**src/rtl/q2_pkg.sv**
```systemverilog
// Shared definitions for the q2 bit-serial ALU sequencer: opcodes, FSM states, flag seeding.
package q2_pkg;

    localparam logic [1:0] OP_LOAD = 2'b00;
    localparam logic [1:0] OP_NOR  = 2'b01;
    localparam logic [1:0] OP_ADD  = 2'b10;
    localparam logic [1:0] OP_SHR  = 2'b11;

    typedef enum logic [1:0] {
        ST_IDLE = 2'd0,
        ST_RUN  = 2'd1,
        ST_DONE = 2'd2
    } state_e;

    // LOAD/NOR seed the zero-detect with 1; ADD seeds carry; SHR seeds the bit shifted out.
    function automatic logic flag_init(input logic [1:0] op, input logic cin, input logic x0);
        logic f;
        f = 1'b1;
        case (op)
            OP_ADD:  f = cin;
            OP_SHR:  f = x0;
            default: f = 1'b1;
        endcase
        return f;
    endfunction

endpackage

```
**src/rtl/q2_shreg.sv**
```systemverilog
// WIDTH-bit right shift register with parallel load and serial input at the MSB.
// Load has priority over shift; one-cycle update, no backpressure.
module q2_shreg #(
    parameter int WIDTH = 12
) (
    input  logic             clk,
    input  logic             rst_n,
    input  logic             load_i,
    input  logic [WIDTH-1:0] data_i,
    input  logic             shift_i,
    input  logic             ser_i,
    output logic [WIDTH-1:0] q_o
);

    logic [WIDTH-1:0] sh_q;
    logic [WIDTH-1:0] sh_d;

    always_comb begin
        sh_d = sh_q;
        if (load_i) begin
            sh_d = data_i;
        end else if (shift_i) begin
            sh_d = {ser_i, sh_q[WIDTH-1:1]};
        end
    end

    always_ff @(posedge clk or negedge rst_n) begin
        if (!rst_n) begin
            sh_q <= '0;
        end else begin
            sh_q <= sh_d;
        end
    end

    assign q_o = sh_q;

endmodule

```
**src/rtl/q2_alu_seq.sv**
```systemverilog
// Bit-serial operand sequencer driving the q2 single-bit ALU slice, LSB first.
// Latency: res_valid WIDTH cycles after accept; one op per WIDTH+2 cycles, op_ready only in IDLE.
// Optional golden-model self-check under Q2_ALU_SEQ_SELFCHECK_EN (otherwise chk_err tied 0).
module q2_alu_seq
    import q2_pkg::*;
#(
    parameter int WIDTH = 12
) (
    input  logic             clk,
    input  logic             rst_n,
    input  logic             op_valid,
    output logic             op_ready,
    input  logic [1:0]       op_code,
    input  logic [WIDTH-1:0] a_in,
    input  logic [WIDTH-1:0] x_in,
    input  logic             cin,
    output logic             res_valid,
    output logic [WIDTH-1:0] res_data,
    output logic             res_flag,
    output logic             alu_a0,
    output logic             alu_x0,
    output logic             alu_x1,
    output logic             alu_f,
    output logic             alu_o0,
    output logic             alu_o1,
    input  logic             alu_out,
    input  logic             alu_cout,
    output logic             chk_err
);

    localparam int CW = $clog2(WIDTH);

    state_e           state_q, state_d;
    logic [CW-1:0]    cnt_q, cnt_d;
    logic [1:0]       op_q, op_d;
    logic             flag_q, flag_d;
    logic [WIDTH-1:0] res_data_q, res_data_d;
    logic             res_flag_q, res_flag_d;
    logic [WIDTH-1:0] a_q, x_q;
    logic             accept, run, last;

    assign run    = (state_q == ST_RUN);
    assign accept = op_valid && (state_q == ST_IDLE);
    assign last   = (cnt_q == CW'(WIDTH - 1));

    // A recirculates the slice result; X just drains towards zero.
    q2_shreg #(.WIDTH(WIDTH)) u_a_sh (
        .clk     (clk),
        .rst_n   (rst_n),
        .load_i  (accept),
        .data_i  (a_in),
        .shift_i (run),
        .ser_i   (alu_out),
        .q_o     (a_q)
    );

    q2_shreg #(.WIDTH(WIDTH)) u_x_sh (
        .clk     (clk),
        .rst_n   (rst_n),
        .load_i  (accept),
        .data_i  (x_in),
        .shift_i (run),
        .ser_i   (1'b0),
        .q_o     (x_q)
    );

    always_ff @(posedge clk or negedge rst_n) begin
        if (!rst_n) begin
            state_q <= ST_IDLE;
        end else begin
            state_q <= state_d;
        end
    end

    always_comb begin
        state_d = state_q;
        case (state_q)
            ST_IDLE: if (accept) state_d = ST_RUN;
            ST_RUN:  if (last)   state_d = ST_DONE;
            ST_DONE: state_d = ST_IDLE;
            default: state_d = ST_IDLE;
        endcase
    end

    always_comb begin
        op_ready  = (state_q == ST_IDLE);
        res_valid = (state_q == ST_DONE);
        alu_a0    = 1'b0;
        alu_x0    = 1'b0;
        alu_x1    = 1'b0;
        alu_f     = 1'b0;
        alu_o0    = 1'b0;
        alu_o1    = 1'b0;
        if (run) begin
            alu_a0 = a_q[0];
            alu_x0 = x_q[0];
            alu_x1 = last ? 1'b0 : x_q[1];
            alu_f  = flag_q;
            alu_o0 = op_q[0];
            alu_o1 = op_q[1];
        end
    end

    // The result is captured on the final RUN edge so it is stable for the whole DONE cycle
    // and survives the A register being reloaded by the next accept.
    always_comb begin
        cnt_d      = cnt_q;
        op_d       = op_q;
        flag_d     = flag_q;
        res_data_d = res_data_q;
        res_flag_d = res_flag_q;
        if (accept) begin
            cnt_d  = '0;
            op_d   = op_code;
            flag_d = flag_init(op_code, cin, x_in[0]);
        end else if (run) begin
            cnt_d  = cnt_q + CW'(1);
            flag_d = alu_cout;
            if (last) begin
                res_data_d = {alu_out, a_q[WIDTH-1:1]};
                res_flag_d = alu_cout;
            end
        end
    end

    always_ff @(posedge clk or negedge rst_n) begin
        if (!rst_n) begin
            cnt_q      <= '0;
            op_q       <= '0;
            flag_q     <= 1'b0;
            res_data_q <= '0;
            res_flag_q <= 1'b0;
        end else begin
            cnt_q      <= cnt_d;
            op_q       <= op_d;
            flag_q     <= flag_d;
            res_data_q <= res_data_d;
            res_flag_q <= res_flag_d;
        end
    end

    assign res_data = res_data_q;
    assign res_flag = res_flag_q;

`ifdef Q2_ALU_SEQ_SELFCHECK_EN
    logic [WIDTH-1:0] gold_data_q, gold_data_d;
    logic             gold_flag_q, gold_flag_d;
    logic             chk_err_q, chk_err_d;

    always_comb begin
        gold_data_d = x_in;
        gold_flag_d = (x_in == '0);
        case (op_code)
            OP_NOR: begin
                gold_data_d = ~(a_in | x_in);
                gold_flag_d = ((a_in | x_in) == {WIDTH{1'b1}});
            end
            OP_ADD: begin
                {gold_flag_d, gold_data_d} = {1'b0, a_in} + {1'b0, x_in} + {{WIDTH{1'b0}}, cin};
            end
            OP_SHR: begin
                gold_data_d = {1'b0, x_in[WIDTH-1:1]};
                gold_flag_d = x_in[0];
            end
            default: begin
                gold_data_d = x_in;
                gold_flag_d = (x_in == '0);
            end
        endcase
    end

    always_comb begin
        chk_err_d = chk_err_q;
        if ((state_q == ST_DONE) &&
            ((res_data_q != gold_data_q) || (res_flag_q != gold_flag_q))) begin
            chk_err_d = 1'b1;
        end
    end

    always_ff @(posedge clk or negedge rst_n) begin
        if (!rst_n) begin
            gold_data_q <= '0;
            gold_flag_q <= 1'b0;
            chk_err_q   <= 1'b0;
        end else begin
            if (accept) begin
                gold_data_q <= gold_data_d;
                gold_flag_q <= gold_flag_d;
            end
            chk_err_q <= chk_err_d;
        end
    end

    assign chk_err = chk_err_q;
`else
    assign chk_err = 1'b0;
`endif

endmodule

```
**config.mk**
```make
export PLATFORM = asap7
export DESIGN_NAME = q2_alu_seq
export DESIGN_NICKNAME = d
export VERILOG_FILES = /design/src/rtl/q2_pkg.sv /design/src/rtl/q2_shreg.sv /design/src/rtl/q2_alu_seq.sv
export SDC_FILE = /design/constraint.sdc
export NUM_CORES = 1
export LEC_CHECK = 0
export BUFFER_PORTS_ARGS = -buffer_cell BUFx2_ASAP7_75t_R
export CORE_UTILIZATION = 40
export CORNER = WC
export CTS_CLUSTER_DIAMETER = 20
export CTS_CLUSTER_SIZE = 16
export DETAILED_ROUTE_END_ITERATION = 8
export GPL_TIMING_DRIVEN = 0
export HOLD_SLACK_MARGIN = 5.0
export PLACE_DENSITY = 0.73
export SYNTH_ARGS = -nofsm -noshare
export SYNTH_HDL_FRONTEND = slang
export SYNTH_SLANG_ARGS = --single-unit
```
**constraint.sdc**
```tcl
# times in ps, capacitances in fF
create_clock -name clk -period 435 [get_ports clk]
set_input_delay 21.75 -clock clk [delete_from_list [all_inputs] [get_ports clk]]
set_output_delay 21.75 -clock clk [all_outputs]
set_load 5 [all_outputs]
```
Yosys cells after proc, flatten, opt, wreduce, memory -nomap -nowiden
Index checks and enable logic that the tools add are counted.
{"block": "op_classes", "bitwise_logic": 1, "n_reduce_logical": 5, "n_addsub": 1, "n_eq_ne": 7, "n_mux": 19}
{"cell": "12-bit two-way mux", "n": 4}
{"cell": "1-bit two-way mux", "n": 9}
{"cell": "4-bit two-way mux", "n": 2}
{"cell": "2-bit equality test, second input constant", "n": 3}
{"cell": "4-bit by 1-bit adder with 4-bit output, second input constant", "n": 1}
{"cell": "4-bit equality test, second input constant", "n": 1}
{"cell": "2-bit two-way mux", "n": 2}
{"cell": "2-bit by 1-bit inequality test with 1-bit output, second input constant", "n": 2}
{"cell": "2-bit case mux with 2 select lines", "n": 1}
{"cell": "3-bit AND reduction", "n": 1}
{"cell": "2-bit by 1-bit equality test with 1-bit output, second input constant", "n": 1}
{"cell": "2-bit logical NOT", "n": 1}
{"cell": "1-bit case mux with 2 select lines", "n": 1}
{"cell": "2-bit AND reduction", "n": 1}
{"cell": "2-bit nonzero test", "n": 1}
{"cell": "1-bit logical AND", "n": 1}
{"cell": "1-bit inverter", "n": 1}
{"block": "word_totals", "wordCells": 41, "register_bits": 46, "inputBits": 32, "output_inout_bits": 22}

Depth between registers and ports, before layout
Gate-level depths: netlist of the first run.
{"block": "logic_depth", "ltp_word": 4, "mapped_depth": 6, "depth_no_buf": 4}

Modules after synthesis
Synthesis of the first run repeated with hierarchy kept, for this count alone.
{"block": "hier_totals", "cells_unflattened": 246, "hier_area_um2": 34.219}
{"module": "q2_shreg", "area_each_um2": 9.506, "cells_per_inst": 68, "seq_area_each_um2": 4.549, "n_inst": 2}
{"module": "q2_alu_seq", "area_each_um2": 15.207, "cells_per_inst": 110, "seq_area_each_um2": 8.340, "n_inst": 1}

Worst setup path before layout of the first run
Ideal clock, no wire load.
{"block": "synth_path", "kind": "reg-to-reg", "startpoint": "register cnt_q[0]", "endpoint": "register res_data_q[0] (netlist: res_data[0])", "n_path_buf": 2, "period_less_slack_ps": 354.5, "setup_ps": 34.6, "stages_incl_launch_ff": 6, "t_required_ps": 400.4, "setup_slack_ps": 80.5, "arrival_time_ps": 319.8, "cell_sequence": "DFFASRHQNx1 NOR2x2 AND5x1 BUFx6f BUFx12f OA21x2"}
{"block": "synth_via", "elab_chain_cells": 2}
{"element": "start: declaration", "line_no": "q2_alu_seq.sv:34", "source": "logic [CW-1:0] cnt_q, cnt_d;"}
{"element": "start signal: assignment", "line_no": "q2_alu_seq.sv:134", "source": "cnt_q <= cnt_d;"}
{"element": "4-bit equality test", "line_no": "q2_alu_seq.sv:44", "source": "assign last = (cnt_q == CW'(WIDTH - 1));"}
{"element": "3-bit AND reduction (no source line)"}
{"element": "end signal: assignment", "line_no": "q2_alu_seq.sv:137", "source": "res_data_q <= res_data_d;"}
{"element": "end: declaration", "line_no": "q2_alu_seq.sv:37", "source": "logic [WIDTH-1:0] res_data_q, res_data_d;"}
No other way between the ends.
A chain may end at the register's enable or synchronous reset.

Worst setup path after layout of the first run
{"block": "layout_path", "startpoint": "register state_q[1]", "endpoint": "output port alu_x1"}
{"block": "layout_via", "elab_chain_cells": 2}
{"element": "start: declaration", "line_no": "q2_alu_seq.sv:33", "source": "state_e state_q, state_d;"}
{"element": "start signal: assignment", "line_no": "q2_alu_seq.sv:71", "source": "state_q <= state_d;"}
{"element": "2-bit by 1-bit equality test with 1-bit output", "line_no": "q2_alu_seq.sv:42", "source": "assign run = (state_q == ST_RUN);"}
{"element": "1-bit two-way mux", "line_no": "q2_alu_seq.sv:94", "source": "if (run) begin"}
{"element": "end: declaration", "line_no": "q2_alu_seq.sv:22", "source": "output logic alu_x1,"}
No other way between the ends.

==> flow_results.xml, run 1 <==
<?xml version="1.0" encoding="UTF-8"?>
<metrics>
  <group name="clock_network">
    <metric name="clock_tree_from_tritoncts" unit="">built</metric>
    <metric name="tritoncts.num_buffers" unit="">5</metric>
    <metric name="clock-sinks" unit="">46</metric>
    <metric name="ctsRootBufferMaster" unit="">BUFx2</metric>
    <metric name="htree_levels" unit="">2</metric>
    <metric name="clockBufferDepth" unit="">2</metric>
    <metric name="clk_transition_reported_paths" unit="ps">67</metric>
    <metric name="clk_latency" unit="ps">84</metric>
  </group>
  <group name="global_routing">
    <metric name="largest_net_degree_at_the_start_of_global_routing" unit="">47</metric>
    <metric name="global_route.usage.total" unit="">0.0699</metric>
    <metric name="grt_pass1_vias" unit="">2363</metric>
    <metric name="global_route_wire_length_before_repair" unit="um">1030</metric>
    <metric name="grt.overflow.total" unit="">0</metric>
    <metric name="m4_usage" unit="">0.0267</metric>
    <metric name="groute.layer.m3.usage" unit="">0.140</metric>
    <metric name="gr-usage-m2" unit="">0.150</metric>
    <metric name="grt_most_used_layer" unit="">M2</metric>
  </group>
  <group name="final_layout">
    <metric name="drive_above_1_share" unit="">0.504</metric>
    <metric name="area_growth_syn_to_layout" unit="%">43.4</metric>
    <metric name="fin_nets" unit="">394</metric>
    <metric name="fin_area" unit="um2">44.4</metric>
    <metric name="filler_cell_count" unit="">430</metric>
    <metric name="insertedDiodeCount" unit="">0</metric>
    <metric name="layout_common_cells" unit="">129 x BUFx2, 46 x DFFASRHQNx1, 46 x TIEHIx1</metric>
    <metric name="mostFrequentLayoutCell" unit="">BUFx2</metric>
  </group>
  <group name="sta">
    <metric name="relSlewSlack" unit="">0.672</metric>
    <metric name="finalCriticalPeriod" unit="ps">405</metric>
    <metric name="slew_viol_final" unit="">0</metric>
    <metric name="fraction_of_the_cycle_the_final_worst_path_needs" unit="">0.931</metric>
    <metric name="setup-tns-final" unit="ps">0</metric>
    <metric name="setup_ws" unit="ps">30.2</metric>
    <metric name="clock-skew-final" unit="ps">10.1</metric>
    <metric name="max_clock_freq" unit="GHz">2.47</metric>
    <metric name="rsz0062_at_grt" unit="">false</metric>
    <metric name="total_count_of_hold_check_failures_in_the_final_report" unit="">0</metric>
    <metric name="holdWs" unit="ps">10.6</metric>
    <metric name="worst-slew-pin-transition" unit="ps">105</metric>
    <metric name="setup_violating_endpoint_count_in_the_final_report" unit="">0</metric>
  </group>
  <group name="worst_setup_path">
    <metric name="worstSetupEndpointType" unit="">primary output</metric>
    <metric name="timing.setup.critical_path_class" unit="">register to primary output</metric>
    <metric name="worst_r2r_startpoint" unit="">cnt_q[0]$_DFFE_PN0P_</metric>
    <metric name="worst-endpoint-required" unit="ps">413</metric>
    <metric name="slowest_delay" unit="ps">103</metric>
    <metric name="worst_path_max_delay_cell" unit="">DFFASRHQNx1</metric>
    <metric name="setup.worst_path.start_class" unit="">register</metric>
    <metric name="cp_data_arrival_time" unit="ps">383</metric>
    <metric name="critPathMaxFanout" unit="">19</metric>
    <metric name="setup.worst_path.start" unit="">state_q[1]$_DFFE_PN0P_</metric>
    <metric name="path_cells" unit="">BUFx3 &gt; AND2x4 &gt; AND3x1 &gt; BUFx2</metric>
  </group>
  <group name="detailed_routing">
    <metric name="dr_total_vias" unit="">2449</metric>
    <metric name="detail_route.iter0.violations" unit="">81</metric>
    <metric name="postRouteAntennaNets" unit="">0</metric>
    <metric name="finalWirelength" unit="um">622</metric>
    <metric name="wl_per_cell" unit="um">1.46</metric>
    <metric name="drt_first_pass_iters" unit="">4</metric>
    <metric name="detail_route.vias_per_cell" unit="">5.74</metric>
    <metric name="drcViolationCount" unit="">0</metric>
  </group>
  <group name="placement">
    <metric name="post-place-ws" unit="ps">65.7</metric>
    <metric name="detailed_place_hpwl" unit="um">437</metric>
    <metric name="placed_area" unit="um2">38.6</metric>
    <metric name="placement.io_buffers" unit="">52</metric>
    <metric name="place_congestion" unit="">0.536</metric>
  </group>
  <group name="yosys">
    <metric name="post-synth-top-area-fraction" unit="">0.564</metric>
    <metric name="synth-compound-area-share" unit="">0.214</metric>
    <metric name="ys_seq_elements" unit="">46</metric>
    <metric name="synth.top_cells.by_area" unit="">DFFASRHQNx1 56%, AO222x2 13%, INVx1 6.1%</metric>
    <metric name="synth_cell_type_count" unit="">25</metric>
    <metric name="synth-warning-count" unit="">1</metric>
    <metric name="synth-simple-area-share" unit="">0.112</metric>
    <metric name="synth_comb_area_leader" unit="">compound AO/OA/AOI/OAI gates</metric>
    <metric name="seq_area_frac_synth" unit="">0.564</metric>
    <metric name="synth_largest_area_cell" unit="">DFFASRHQNx1</metric>
    <metric name="syn_avg_cell_area" unit="um2">0.162</metric>
    <metric name="synthesis.area" unit="um2">30.9</metric>
    <metric name="synth_xor_area_frac" unit="">0</metric>
    <metric name="netlist_instances" unit="">191</metric>
    <metric name="synth-adder-area-share" unit="">0</metric>
  </group>
  <group name="flow_run">
    <metric name="drv.max_cap_violation_count" unit="">0</metric>
  </group>
  <group name="floorplanning">
    <metric name="ioPinCount" unit="">54</metric>
    <metric name="core.rowCount" unit="">32</metric>
    <metric name="die_height" unit="um">10.8</metric>
    <metric name="design.die.area" unit="um2">117</metric>
    <metric name="core-area" unit="um2">75.6</metric>
    <metric name="die_w" unit="um">10.8</metric>
    <metric name="initial_core_util" unit="">0.409</metric>
  </group>
  <group name="pwr">
    <metric name="leakage" unit="nW">419</metric>
    <metric name="finalPower" unit="mW">0.476</metric>
    <metric name="peakVddDrop" unit="V">0.00286</metric>
    <metric name="power.density" unit="nW/um2">10700</metric>
  </group>
  <group name="hold_path">
    <metric name="worst_min_delay_path_category" unit="">input port to register</metric>
    <metric name="hp-start" unit="">cin</metric>
  </group>
  <group name="run_status">
    <metric name="outcome" unit="">complete, no violations</metric>
  </group>
</metrics>
==> stage by stage <==
step / std cells / util
after floorplan: 236 / -
after global placement: 352 / 0.510
after detailed placement: 352 / 0.510
after CTS: 421 / 0.577
final: 427 / 0.587
after global routing: 427 / 0.587
==> critical path: cells and delay by family, from the launching register on <==
kind,cells,cell delay [ps]
buffers and inverters,2,92
DFF,1,103
and+or+nand+nor,2,101
==> registers in the layout, summed over array words and instances (netlist names) <==
signal / count
cnt_q: 4
flag_q: 1
op_q: 2
state_q: 2
u_a_sh.q_o: 12
u_x_sh.q_o: 12
res_data: 12
res_flag: 1
==> metal layers <==
layer  wire (um)  vias to the layer above  part of all wire
M4            72                       32              0.12
M1             -                      946                 -
M6             0                        0                 0
M3           301                      163              0.48
M7             0                        -                 0
M2           215                     1308              0.35
M5            33                        0             0.053
==> what timing repair did <==
action | in CTS | in global routing
gates resized for setup | 0 | 1
endpoints found under the setup margin | 1 | 1
hold buffers | 61 | 4
endpoints found under the hold margin | 75 | 15
setup buffers | 1 | 0
==> power breakdown <==
group | switching [mW] | internal (mW)
Clock | 0.0314 | 0.0128
Sequential | 0.0256 | 0.160
Combinational | 0.127 | 0.119
Total | 0.184 | 0.292
==> final cells by class <==
| type | count | area (um2) | area share |
|---|---|---|---|
| tie | 47 | 2.06 | 0.0463 |
| clock buffer | 6 | 0.437 | 0.00986 |
| buffer | 11 | 1.30 | 0.0292 |
| tap | 64 | 1.87 | 0.0421 |
| sequential | 46 | 17.4 | 0.393 |
| timing repair buffer | 120 | 9.01 | 0.203 |
| clock inverter | 2 | 0.160 | 0.00361 |
| multi-input combinational | 87 | 10.2 | 0.229 |
| inverter | 44 | 1.94 | 0.0437 |
==> synthesized netlist by cell type <==
| cell | instances |
|---|---|
| DFFASRHQNx1 | 46 |
| BUFx3 | 3 |
| AO222x2 | 23 |
| OA211x2 | 1 |
| OR4x1 | 2 |
| BUFx2 | 6 |
| AND3x2 | 1 |
| AO32x1 | 1 |
| BUFx12f | 2 |
| AND4x1 | 1 |
| AND5x1 | 1 |
| TIEHIx1 | 1 |
| NOR2x2 | 1 |
| NAND2x1 | 15 |
| AND2x2 | 2 |
| INVx1 | 43 |
| OAI21x1 | 2 |
| BUFx6f | 1 |
| AO21x1 | 7 |
| AND3x1 | 6 |
| OA21x2 | 13 |
| TIELOx1 | 1 |
| INVx2 | 1 |
| NOR2x1 | 9 |
| AO21x2 | 2 |
==> cell families (layout without fill, tap and decap cells) <==
| kind of cell | Yosys count | after routing |
|---|---|---|
| and+or+nand+nor | 38 | 38 |
| DFF | 46 | 46 |
| other | 2 | 47 |
| AOI/OAI and AO/OA | 49 | 49 |
| buffers and inverters | 56 | 183 |
==> worst paths after layout <==
path	to	slack, ps	cells after the start
max	alu_x1	30	4
min	flag_q$_DFFE_PN0P_	11	5
max reg2reg	res_data[8]$_DFFE_PN0P_	57	6
min reg2reg	res_data[10]$_DFFE_PN0P_	91	2
max in group asynchronous	res_data[7]$_DFFE_PN0P_	328	6
min in group asynchronous	res_data[9]$_DFFE_PN0P_	11	5
Note: power is estimated with default switching activity, not from simulation.
==> run 2: changes to the inputs <==
--- a/config.mk
+++ b/config.mk
@@ -5,6 +5,7 @@
 export SDC_FILE = /design/constraint.sdc
 export NUM_CORES = 1
 export LEC_CHECK = 0
+export ABC_AREA = 1
 export BUFFER_PORTS_ARGS = -buffer_cell BUFx2_ASAP7_75t_R
 export CORE_UTILIZATION = 40
 export CORNER = WC
@@ -13,7 +14,7 @@
 export DETAILED_ROUTE_END_ITERATION = 8
 export GPL_TIMING_DRIVEN = 0
 export HOLD_SLACK_MARGIN = 5.0
-export PLACE_DENSITY = 0.73
+export PLACE_DENSITY = 0.72
 export SYNTH_ARGS = -nofsm -noshare
 export SYNTH_HDL_FRONTEND = slang
 export SYNTH_SLANG_ARGS = --single-unit
==> run 2 against run 1 <==
Compared with the run above:
- clock power grew 4.5%
- critical path depth grew 1
- clock skew shrank 1.4 ps
- register-to-register slack lost 13 ps
- area after synthesis grew 28%
==> flow_results.xml, run 2 <==
<?xml version="1.0" encoding="UTF-8"?>
<metrics>
  <group name="run_status">
    <metric name="outcome" unit="">complete, no violations</metric>
  </group>
  <group name="yosys">
    <metric name="synth_largest_area_cell" unit="">DFFASRHQNx1</metric>
    <metric name="ys.flop_type" unit="">DFFASRHQNx1</metric>
    <metric name="seq_area_frac_synth" unit="">0.439</metric>
    <metric name="ys_seq_elements" unit="">46</metric>
    <metric name="synthesis.area" unit="um2">39.7</metric>
    <metric name="syn_avg_cell_area" unit="um2">0.142</metric>
    <metric name="synth.top_cells.by_area" unit="">DFFASRHQNx1 44%, NAND2x1 18%, NAND3x1 13%</metric>
    <metric name="synth_cell_type_count" unit="">27</metric>
    <metric name="async_flop_share" unit="">1.00</metric>
    <metric name="synth.most_common_cell" unit="">NAND2x1</metric>
    <metric name="post-synth-top-area-fraction" unit="">0.439</metric>
    <metric name="netlist_instances" unit="">279</metric>
    <metric name="synth-warning-count" unit="">1</metric>
    <metric name="synth_common_cells" unit="">82 x NAND2x1, 46 x DFFASRHQNx1, 40 x INVx1</metric>
  </group>
  <group name="global_routing">
    <metric name="grt_most_used_layer" unit="">M3</metric>
    <metric name="m4_usage" unit="">0.0250</metric>
    <metric name="grt.overflow.total" unit="">0</metric>
    <metric name="largest_net_degree_at_the_start_of_global_routing" unit="">21</metric>
    <metric name="gr-usage-m2" unit="">0.148</metric>
    <metric name="global_route.usage.total" unit="">0.0688</metric>
    <metric name="groute.layer.m3.usage" unit="">0.148</metric>
    <metric name="global_route_wire_length_before_repair" unit="um">1260</metric>
    <metric name="grt_pass1_vias" unit="">2868</metric>
  </group>
  <group name="floorplanning">
    <metric name="ioPinCount" unit="">54</metric>
    <metric name="design.die.area" unit="um2">143</metric>
    <metric name="initial_core_util" unit="">0.412</metric>
    <metric name="die_height" unit="um">12.0</metric>
    <metric name="core.rowCount" unit="">36</metric>
    <metric name="core-area" unit="um2">96.6</metric>
    <metric name="die_w" unit="um">12.0</metric>
  </group>
  <group name="worst_setup_path">
    <metric name="worstSetupEndpointType" unit="">primary output</metric>
    <metric name="worstRegToRegCells" unit="">7</metric>
    <metric name="critPathMaxFanout" unit="">8</metric>
    <metric name="path_cells" unit="">BUFx6f &gt; NAND2x2 &gt; NOR2x1 &gt; AND2x2 &gt; BUFx2</metric>
    <metric name="timing.setup.critical_path_class" unit="">register to primary output</metric>
    <metric name="setup.worst_path.start" unit="">state_q[1]$_DFFE_PN0P_</metric>
    <metric name="slowest_delay" unit="ps">105</metric>
    <metric name="setup.worst_path.start_class" unit="">register</metric>
    <metric name="worst-endpoint-required" unit="ps">413</metric>
    <metric name="worst_path_max_delay_cell" unit="">DFFASRHQNx1</metric>
    <metric name="worst_r2r_startpoint" unit="">state_q[0]$_DFFE_PN0P_</metric>
    <metric name="cp_data_arrival_time" unit="ps">398</metric>
  </group>
  <group name="clock_network">
    <metric name="clk_latency" unit="ps">83</metric>
    <metric name="clockBufferDepth" unit="">2</metric>
    <metric name="htree_levels" unit="">2</metric>
    <metric name="clock_tree_from_tritoncts" unit="">built</metric>
    <metric name="clk_transition_reported_paths" unit="ps">63</metric>
    <metric name="clock-sinks" unit="">46</metric>
    <metric name="tritoncts.num_buffers" unit="">5</metric>
    <metric name="ctsRootBufferMaster" unit="">BUFx2</metric>
  </group>
  <group name="detailed_routing">
    <metric name="postRouteAntennaNets" unit="">0</metric>
    <metric name="route.m4.wl" unit="um">69</metric>
    <metric name="finalWirelength" unit="um">747</metric>
    <metric name="routedLengthm2" unit="um">292</metric>
    <metric name="detail_route.iter0.violations" unit="">36</metric>
    <metric name="wl_per_cell" unit="um">1.41</metric>
    <metric name="dr_total_vias" unit="">2809</metric>
    <metric name="drcViolationCount" unit="">0</metric>
    <metric name="drt_first_pass_iters" unit="">3</metric>
    <metric name="detail_route.vias_per_cell" unit="">5.31</metric>
    <metric name="detailroute.wirelength.m3" unit="um">367</metric>
  </group>
  <group name="pwr">
    <metric name="p_int" unit="mW">0.289</metric>
    <metric name="power.clock.fraction" unit="">0.086</metric>
    <metric name="switching_portion_of_total_power" unit="">0.462</metric>
    <metric name="comb_power_share" unit="">0.591</metric>
    <metric name="power.density" unit="nW/um2">9960</metric>
    <metric name="finalPower" unit="mW">0.538</metric>
    <metric name="switching_power" unit="mW">0.249</metric>
    <metric name="peakVddDrop" unit="V">0.00412</metric>
    <metric name="leakage" unit="nW">476</metric>
    <metric name="sequentialPowerShare" unit="">0.323</metric>
  </group>
  <group name="final_layout">
    <metric name="fin_area" unit="um2">54.0</metric>
    <metric name="drive_above_1_share" unit="">0.363</metric>
    <metric name="area_growth_syn_to_layout" unit="%">35.9</metric>
    <metric name="layout_common_cells" unit="">131 x BUFx2, 82 x NAND2x1, 46 x DFFASRHQNx1, 46 x TIEHIx1, 40 x INVx1</metric>
    <metric name="insertedDiodeCount" unit="">0</metric>
    <metric name="final_core_utilization" unit="">0.559</metric>
    <metric name="fin_nets" unit="">489</metric>
    <metric name="mostFrequentLayoutCell" unit="">BUFx2</metric>
  </group>
  <group name="sta">
    <metric name="total_count_of_hold_check_failures_in_the_final_report" unit="">0</metric>
    <metric name="worst-slew-pin-transition" unit="ps">117</metric>
    <metric name="max_clock_freq" unit="GHz">2.38</metric>
    <metric name="finalCriticalPeriod" unit="ps">420</metric>
    <metric name="fraction_of_the_cycle_the_final_worst_path_needs" unit="">0.966</metric>
    <metric name="rsz0062_at_grt" unit="">true</metric>
    <metric name="relSlewSlack" unit="">0.633</metric>
    <metric name="slew_viol_final" unit="">0</metric>
    <metric name="setup-tns-final" unit="ps">0</metric>
    <metric name="setup_ws" unit="ps">14.8</metric>
    <metric name="setup_violating_endpoint_count_in_the_final_report" unit="">0</metric>
    <metric name="clock-skew-final" unit="ps">8.67</metric>
  </group>
  <group name="placement">
    <metric name="placement.io_buffers" unit="">52</metric>
    <metric name="post-place-ws" unit="ps">48.8</metric>
    <metric name="placed_area" unit="um2">48.1</metric>
    <metric name="detailed_place_hpwl" unit="um">544</metric>
    <metric name="place_congestion" unit="">0.515</metric>
  </group>
  <group name="flow_run">
    <metric name="drv.max_cap_violation_count" unit="">0</metric>
  </group>
  <group name="hold_path">
    <metric name="worst_min_delay_path_category" unit="">input port to register</metric>
    <metric name="hp-start" unit="">a_in[5]</metric>
    <metric name="timing.hold.worst_path_depth" unit="">5</metric>
  </group>
</metrics>
## run 2: cell count changes in the layout (fill, tap and decap cells not counted), moves of 5 or more
| cell | previous run | this run |
|---|---|---|
| OAI21x1 | 2 | 17 |
| AO222x2 | 23 | 0 |
| NAND2x1 | 15 | 82 |
| OA21x2 | 13 | 3 |
| NOR2x1 | 9 | 16 |
| NAND3x1 | 0 | 32 |
| AND3x1 | 6 | 1 |
## run 2: area by class of cell
cell class	instances	area [um2]
multi-input cells	173	18.8
flip-flops and latches	46	17.4
fillers	535	42.6
plain buffers	12	1.33
clock buffers	6	0.539
well taps	72	2.10
inverters	45	2.07
clock inverters	1	0.0729
repair buffers	127	9.58
tie cells	47	2.06
## run 2: power groups by stage
stage / clock network (mW) / logic (mW) / registers (mW)
6_report: 0.0462 / 0.318 / 0.173
5_1_grt: 0.0495 / 0.334 / 0.176
4_1_cts: 0.0471 / 0.318 / 0.174
3_5_place_dp: 0 / 0.301 / 0.180
3_3_place_gp: 0 / 0.297 / 0.179
2_1_floorplan: 0 / 0.250 / 0.177
## run 2: worst max-delay path: cells and delay by family (launching register included)
| kind | cells | cell delay, ps |
|---|---|---|
| buffers and inverters | 2 | 82 |
| flip-flops | 1 | 105 |
| AND/OR/NAND/NOR | 3 | 125 |
## run 2: what timing repair did
item / 4_1_cts / 5_1_grt
pin swaps: 2 / 1
resized for setup: 1 / 2
hold endpoints to repair: 76 / 3
hold buffers: 65 / 3
cloned: 0 / 0
setup buffers: 2 / 3
endpoints found under the setup margin: 6 / 6
## run 2: kinds of logic (layout without fill, tap and decap cells)
logic type                count (synthesis)  in the layout  share of synthesized area
AOI/OAI and AO/OA                        30             30                     0.0869
xor gates and xnor gates                  1              1                    0.00404
DFF                                      46             46                      0.439
other                                     2             47                    0.00220
and+or+nand+nor                         142            142                      0.383
buffers and inverters                    58            191                     0.0855
## run 2: layer usage
metal  share of wire  vias to the layer above
M6                 0                        0
M3              0.49                      121
M4             0.092                       24
M7                 0                        -
M2              0.39                     1513
M5             0.024                        0
M1                 -                     1151
## run 2: final timing paths
| check | end | slack [ps] |
|---|---|---|
| worst max-delay path | alu_x1 | 15 |
| worst min-delay path | u_a_sh.q_o[5]$_DFFE_PN0P_ | 9 |
| worst max register to register | u_a_sh.q_o[11]$_DFFE_PN0P_ | 44 |
| worst min register to register | res_data[11]$_DFFE_PN0P_ | 93 |
| max in group asynchronous | cnt_q[3]$_DFFE_PN0P_ | 358 |
| min in group asynchronous | state_q[1]$_DFFE_PN0P_ | 25 |
## run 2: through the flow
step	hold slack [ps]	instances
after floorplan	-6.50	324
after global placement	55.7	448
after detailed placement	38.2	450
after CTS	5.61	523
after global routing	5.63	529
final	9.08	529
==> run 3: changes to the inputs <==
--- a/config.mk
+++ b/config.mk
@@ -7,14 +7,15 @@
 export LEC_CHECK = 0
 export ABC_AREA = 1
 export BUFFER_PORTS_ARGS = -buffer_cell BUFx2_ASAP7_75t_R
-export CORE_UTILIZATION = 40
+export CORE_UTILIZATION = 57
 export CORNER = WC
 export CTS_CLUSTER_DIAMETER = 20
 export CTS_CLUSTER_SIZE = 16
 export DETAILED_ROUTE_END_ITERATION = 8
 export GPL_TIMING_DRIVEN = 0
 export HOLD_SLACK_MARGIN = 5.0
-export PLACE_DENSITY = 0.72
+export PLACE_DENSITY = 0.92
+export SLEW_MARGIN = 20
 export SYNTH_ARGS = -nofsm -noshare
 export SYNTH_HDL_FRONTEND = slang
 export SYNTH_SLANG_ARGS = --single-unit
==> run 3 against run 2 <==
Compared with the run above:
- count of clock-buffer cells in the layout increased by 2
- first-iteration DRC count increased by 19%
- critical path depth unchanged
- final area decreased by 0.97%
- sequential power about the same
- via count increased by 5.9%
- clock skew increased by 2.8 ps
- power increased by 2.5%
- hold slack got worse by 0.28 ps
- critical endpoint unchanged
- non-clock buffer count decreased by 2
==> flow_results.xml, run 3 (synthesis results as in run 2) <==
<?xml version="1.0" encoding="UTF-8"?>
<metrics>
  <group name="detailed_routing">
    <metric name="drt_first_pass_iters" unit="">4</metric>
    <metric name="route.m4.wl" unit="um">73</metric>
    <metric name="maxUsedRoutingLayer" unit="">M5</metric>
    <metric name="routedLengthm2" unit="um">258</metric>
    <metric name="postRouteAntennaNets" unit="">0</metric>
    <metric name="detail_route.vias_per_cell" unit="">5.77</metric>
    <metric name="drcViolationCount" unit="">0</metric>
    <metric name="detail_route.iter0.violations" unit="">43</metric>
    <metric name="dr_total_vias" unit="">2976</metric>
    <metric name="detailroute.wirelength.m3" unit="um">421</metric>
    <metric name="finalWirelength" unit="um">781</metric>
    <metric name="wl_per_cell" unit="um">1.51</metric>
  </group>
  <group name="sta">
    <metric name="relSlewSlack" unit="">0.557</metric>
    <metric name="total_count_of_hold_check_failures_in_the_final_report" unit="">0</metric>
    <metric name="max_clock_freq" unit="GHz">2.40</metric>
    <metric name="clock-skew-final" unit="ps">11.5</metric>
    <metric name="setup-tns-final" unit="ps">0</metric>
    <metric name="setup_violating_endpoint_count_in_the_final_report" unit="">0</metric>
    <metric name="fraction_of_the_cycle_the_final_worst_path_needs" unit="">0.957</metric>
    <metric name="finalCriticalPeriod" unit="ps">416</metric>
    <metric name="slew_viol_final" unit="">0</metric>
    <metric name="rsz0062_at_grt" unit="">false</metric>
    <metric name="worst-slew-pin-transition" unit="ps">142</metric>
    <metric name="setup_ws" unit="ps">18.5</metric>
  </group>
  <group name="pwr">
    <metric name="comb_power_share" unit="">0.583</metric>
    <metric name="power.clock.fraction" unit="">0.101</metric>
    <metric name="sequentialPowerShare" unit="">0.316</metric>
    <metric name="p_int" unit="mW">0.298</metric>
    <metric name="switching_power" unit="mW">0.253</metric>
    <metric name="power.density" unit="nW/um2">10300</metric>
    <metric name="finalPower" unit="mW">0.551</metric>
    <metric name="leakage" unit="nW">473</metric>
    <metric name="peakVddDrop" unit="V">0.00284</metric>
    <metric name="switching_portion_of_total_power" unit="">0.459</metric>
  </group>
  <group name="final_layout">
    <metric name="fin_nets" unit="">487</metric>
    <metric name="area_growth_syn_to_layout" unit="%">34.6</metric>
    <metric name="fin_area" unit="um2">53.5</metric>
    <metric name="fin_cells" unit="">516</metric>
    <metric name="insertedDiodeCount" unit="">0</metric>
    <metric name="drive_above_1_share" unit="">0.362</metric>
    <metric name="filler_cell_count" unit="">304</metric>
    <metric name="mostFrequentLayoutCell" unit="">BUFx2</metric>
    <metric name="layout_common_cells" unit="">130 x BUFx2, 82 x NAND2x1, 46 x DFFASRHQNx1, 46 x TIEHIx1, 40 x INVx1</metric>
  </group>
  <group name="worst_setup_path">
    <metric name="timing.setup.critical_path_class" unit="">register to primary output</metric>
    <metric name="critPathMaxFanout" unit="">8</metric>
    <metric name="reg2reg_setup_slack" unit="ps">37</metric>
    <metric name="worstSetupEndpointType" unit="">primary output</metric>
    <metric name="worstRegToRegCells" unit="">7</metric>
    <metric name="setup.worst_path.start_class" unit="">register</metric>
    <metric name="setup.worst_path.start" unit="">state_q[1]$_DFFE_PN0P_</metric>
    <metric name="r2r_end" unit="">u_a_sh.q_o[11]$_DFFE_PN0P_</metric>
    <metric name="worst-endpoint-required" unit="ps">413</metric>
    <metric name="cp_data_arrival_time" unit="ps">395</metric>
    <metric name="worst_r2r_startpoint" unit="">state_q[0]$_DFFE_PN0P_</metric>
    <metric name="critPathCapture" unit="">alu_x1</metric>
  </group>
  <group name="floorplanning">
    <metric name="initial_core_util" unit="">0.590</metric>
    <metric name="ioPinCount" unit="">54</metric>
    <metric name="die_height" unit="um">10.4</metric>
    <metric name="die_w" unit="um">10.4</metric>
    <metric name="core-area" unit="um2">67.4</metric>
    <metric name="design.die.area" unit="um2">107</metric>
    <metric name="core.rowCount" unit="">30</metric>
  </group>
  <group name="global_routing">
    <metric name="global_route.usage.total" unit="">0.0923</metric>
    <metric name="largest_net_degree_at_the_start_of_global_routing" unit="">47</metric>
    <metric name="global_route_wire_length_before_repair" unit="um">1310</metric>
    <metric name="grt.overflow.total" unit="">0</metric>
    <metric name="grt_pass1_vias" unit="">3031</metric>
  </group>
  <group name="run_status">
    <metric name="outcome" unit="">complete, no violations</metric>
  </group>
  <group name="clock_network">
    <metric name="htree_levels" unit="">2</metric>
    <metric name="clock_tree_from_tritoncts" unit="">built</metric>
    <metric name="clockBufferDepth" unit="">2</metric>
    <metric name="clk_latency" unit="ps">85</metric>
    <metric name="ctsRootBufferMaster" unit="">BUFx2</metric>
    <metric name="clock-sinks" unit="">46</metric>
    <metric name="clk_transition_reported_paths" unit="ps">63</metric>
    <metric name="tritoncts.num_buffers" unit="">5</metric>
  </group>
  <group name="placement">
    <metric name="placement.io_buffers" unit="">52</metric>
    <metric name="post-place-ws" unit="ps">45.1</metric>
    <metric name="placed_area" unit="um2">47.3</metric>
    <metric name="detailed_place_hpwl" unit="um">524</metric>
    <metric name="dp.cells" unit="">436</metric>
    <metric name="place_congestion" unit="">0.513</metric>
  </group>
  <group name="hold_path">
    <metric name="worst_min_delay_path_category" unit="">input port to register</metric>
    <metric name="hp-start" unit="">alu_cout</metric>
  </group>
  <group name="flow_run">
    <metric name="drv.max_cap_violation_count" unit="">0</metric>
  </group>
</metrics>
run 3: cell types whose count changed in the layout (fill, tap and decap cells not counted):
cell,previous run,this run
BUFx12f,1,0
INVx3,3,2
BUFx6f,5,6
BUFx2,131,130
BUFx3,6,7
run 3: worst min-delay path by stage:
stage	end	slack, ps	cells past startpoint
2_1_floorplan	cnt_q[0]$_DFFE_PN0P_	-6	0
3_3_place_gp	u_a_sh.q_o[0]$_DFFE_PN0P_	56	3
3_5_place_dp	u_x_sh.q_o[11]$_DFFE_PN0P_	57	2
4_1_cts	flag_q$_DFFE_PN0P_	8	6
5_1_grt	u_x_sh.q_o[3]$_DFFE_PN0P_	6	5
6_report	flag_q$_DFFE_PN0P_	9	6
run 3: what timing repair did:
| item | in CTS | in global routing |
|---|---|---|
| setup endpoints to repair | 6 | 6 |
| setup buffers | 2 | 4 |
| hold endpoints to repair | 76 | 1 |
| pin swaps | 1 | 1 |
| hold buffers | 66 | 1 |
run 3: worst max-delay path, stage by stage (launching register included):
cell and delay [ps]:
DFFASRHQNx1 106, BUFx6f 42, NAND2x2 45, NOR2x1 39, AND2x2 38, BUFx2 41
run 3: per-stage QoR:
| step | hold WS [ps] | util |
|---|---|---|
| floorplan | -6.50 | - |
| global placement | 55.9 | 0.702 |
| detailed placement | 57.2 | 0.702 |
| CTS | 7.60 | 0.788 |
| global route | 5.87 | 0.794 |
| finish | 8.80 | 0.794 |
run 3: final cells by class:
type / instances / area [um2] / share of cell area
repair buffers: 125 / 9.20 / 0.172
multi-input cells: 173 / 18.8 / 0.352
plain buffers: 12 / 1.33 / 0.0248
tie cells: 47 / 2.06 / 0.0384
flip-flops and latches: 46 / 17.4 / 0.326
clock buffers: 8 / 0.816 / 0.0153
inverters: 45 / 2.07 / 0.0387
well taps: 60 / 1.75 / 0.0327
run 3: power by group through the flow:
stage / logic (mW) / registers (mW) / clock network [mW]
after floorplan: 0.250 / 0.177 / 0
after global placement: 0.296 / 0.179 / 0
after detailed placement: 0.300 / 0.181 / 0
after CTS: 0.318 / 0.174 / 0.0555
after global routing: 0.335 / 0.177 / 0.0578
final: 0.321 / 0.174 / 0.0555
run 3: metal layers:
layer,vias to the layer above,track usage
M1,1148,-
M2,1609,0.190
M3,189,0.205
M4,30,0.0260
M5,0,0.0263
M6,0,0
M7,-,0
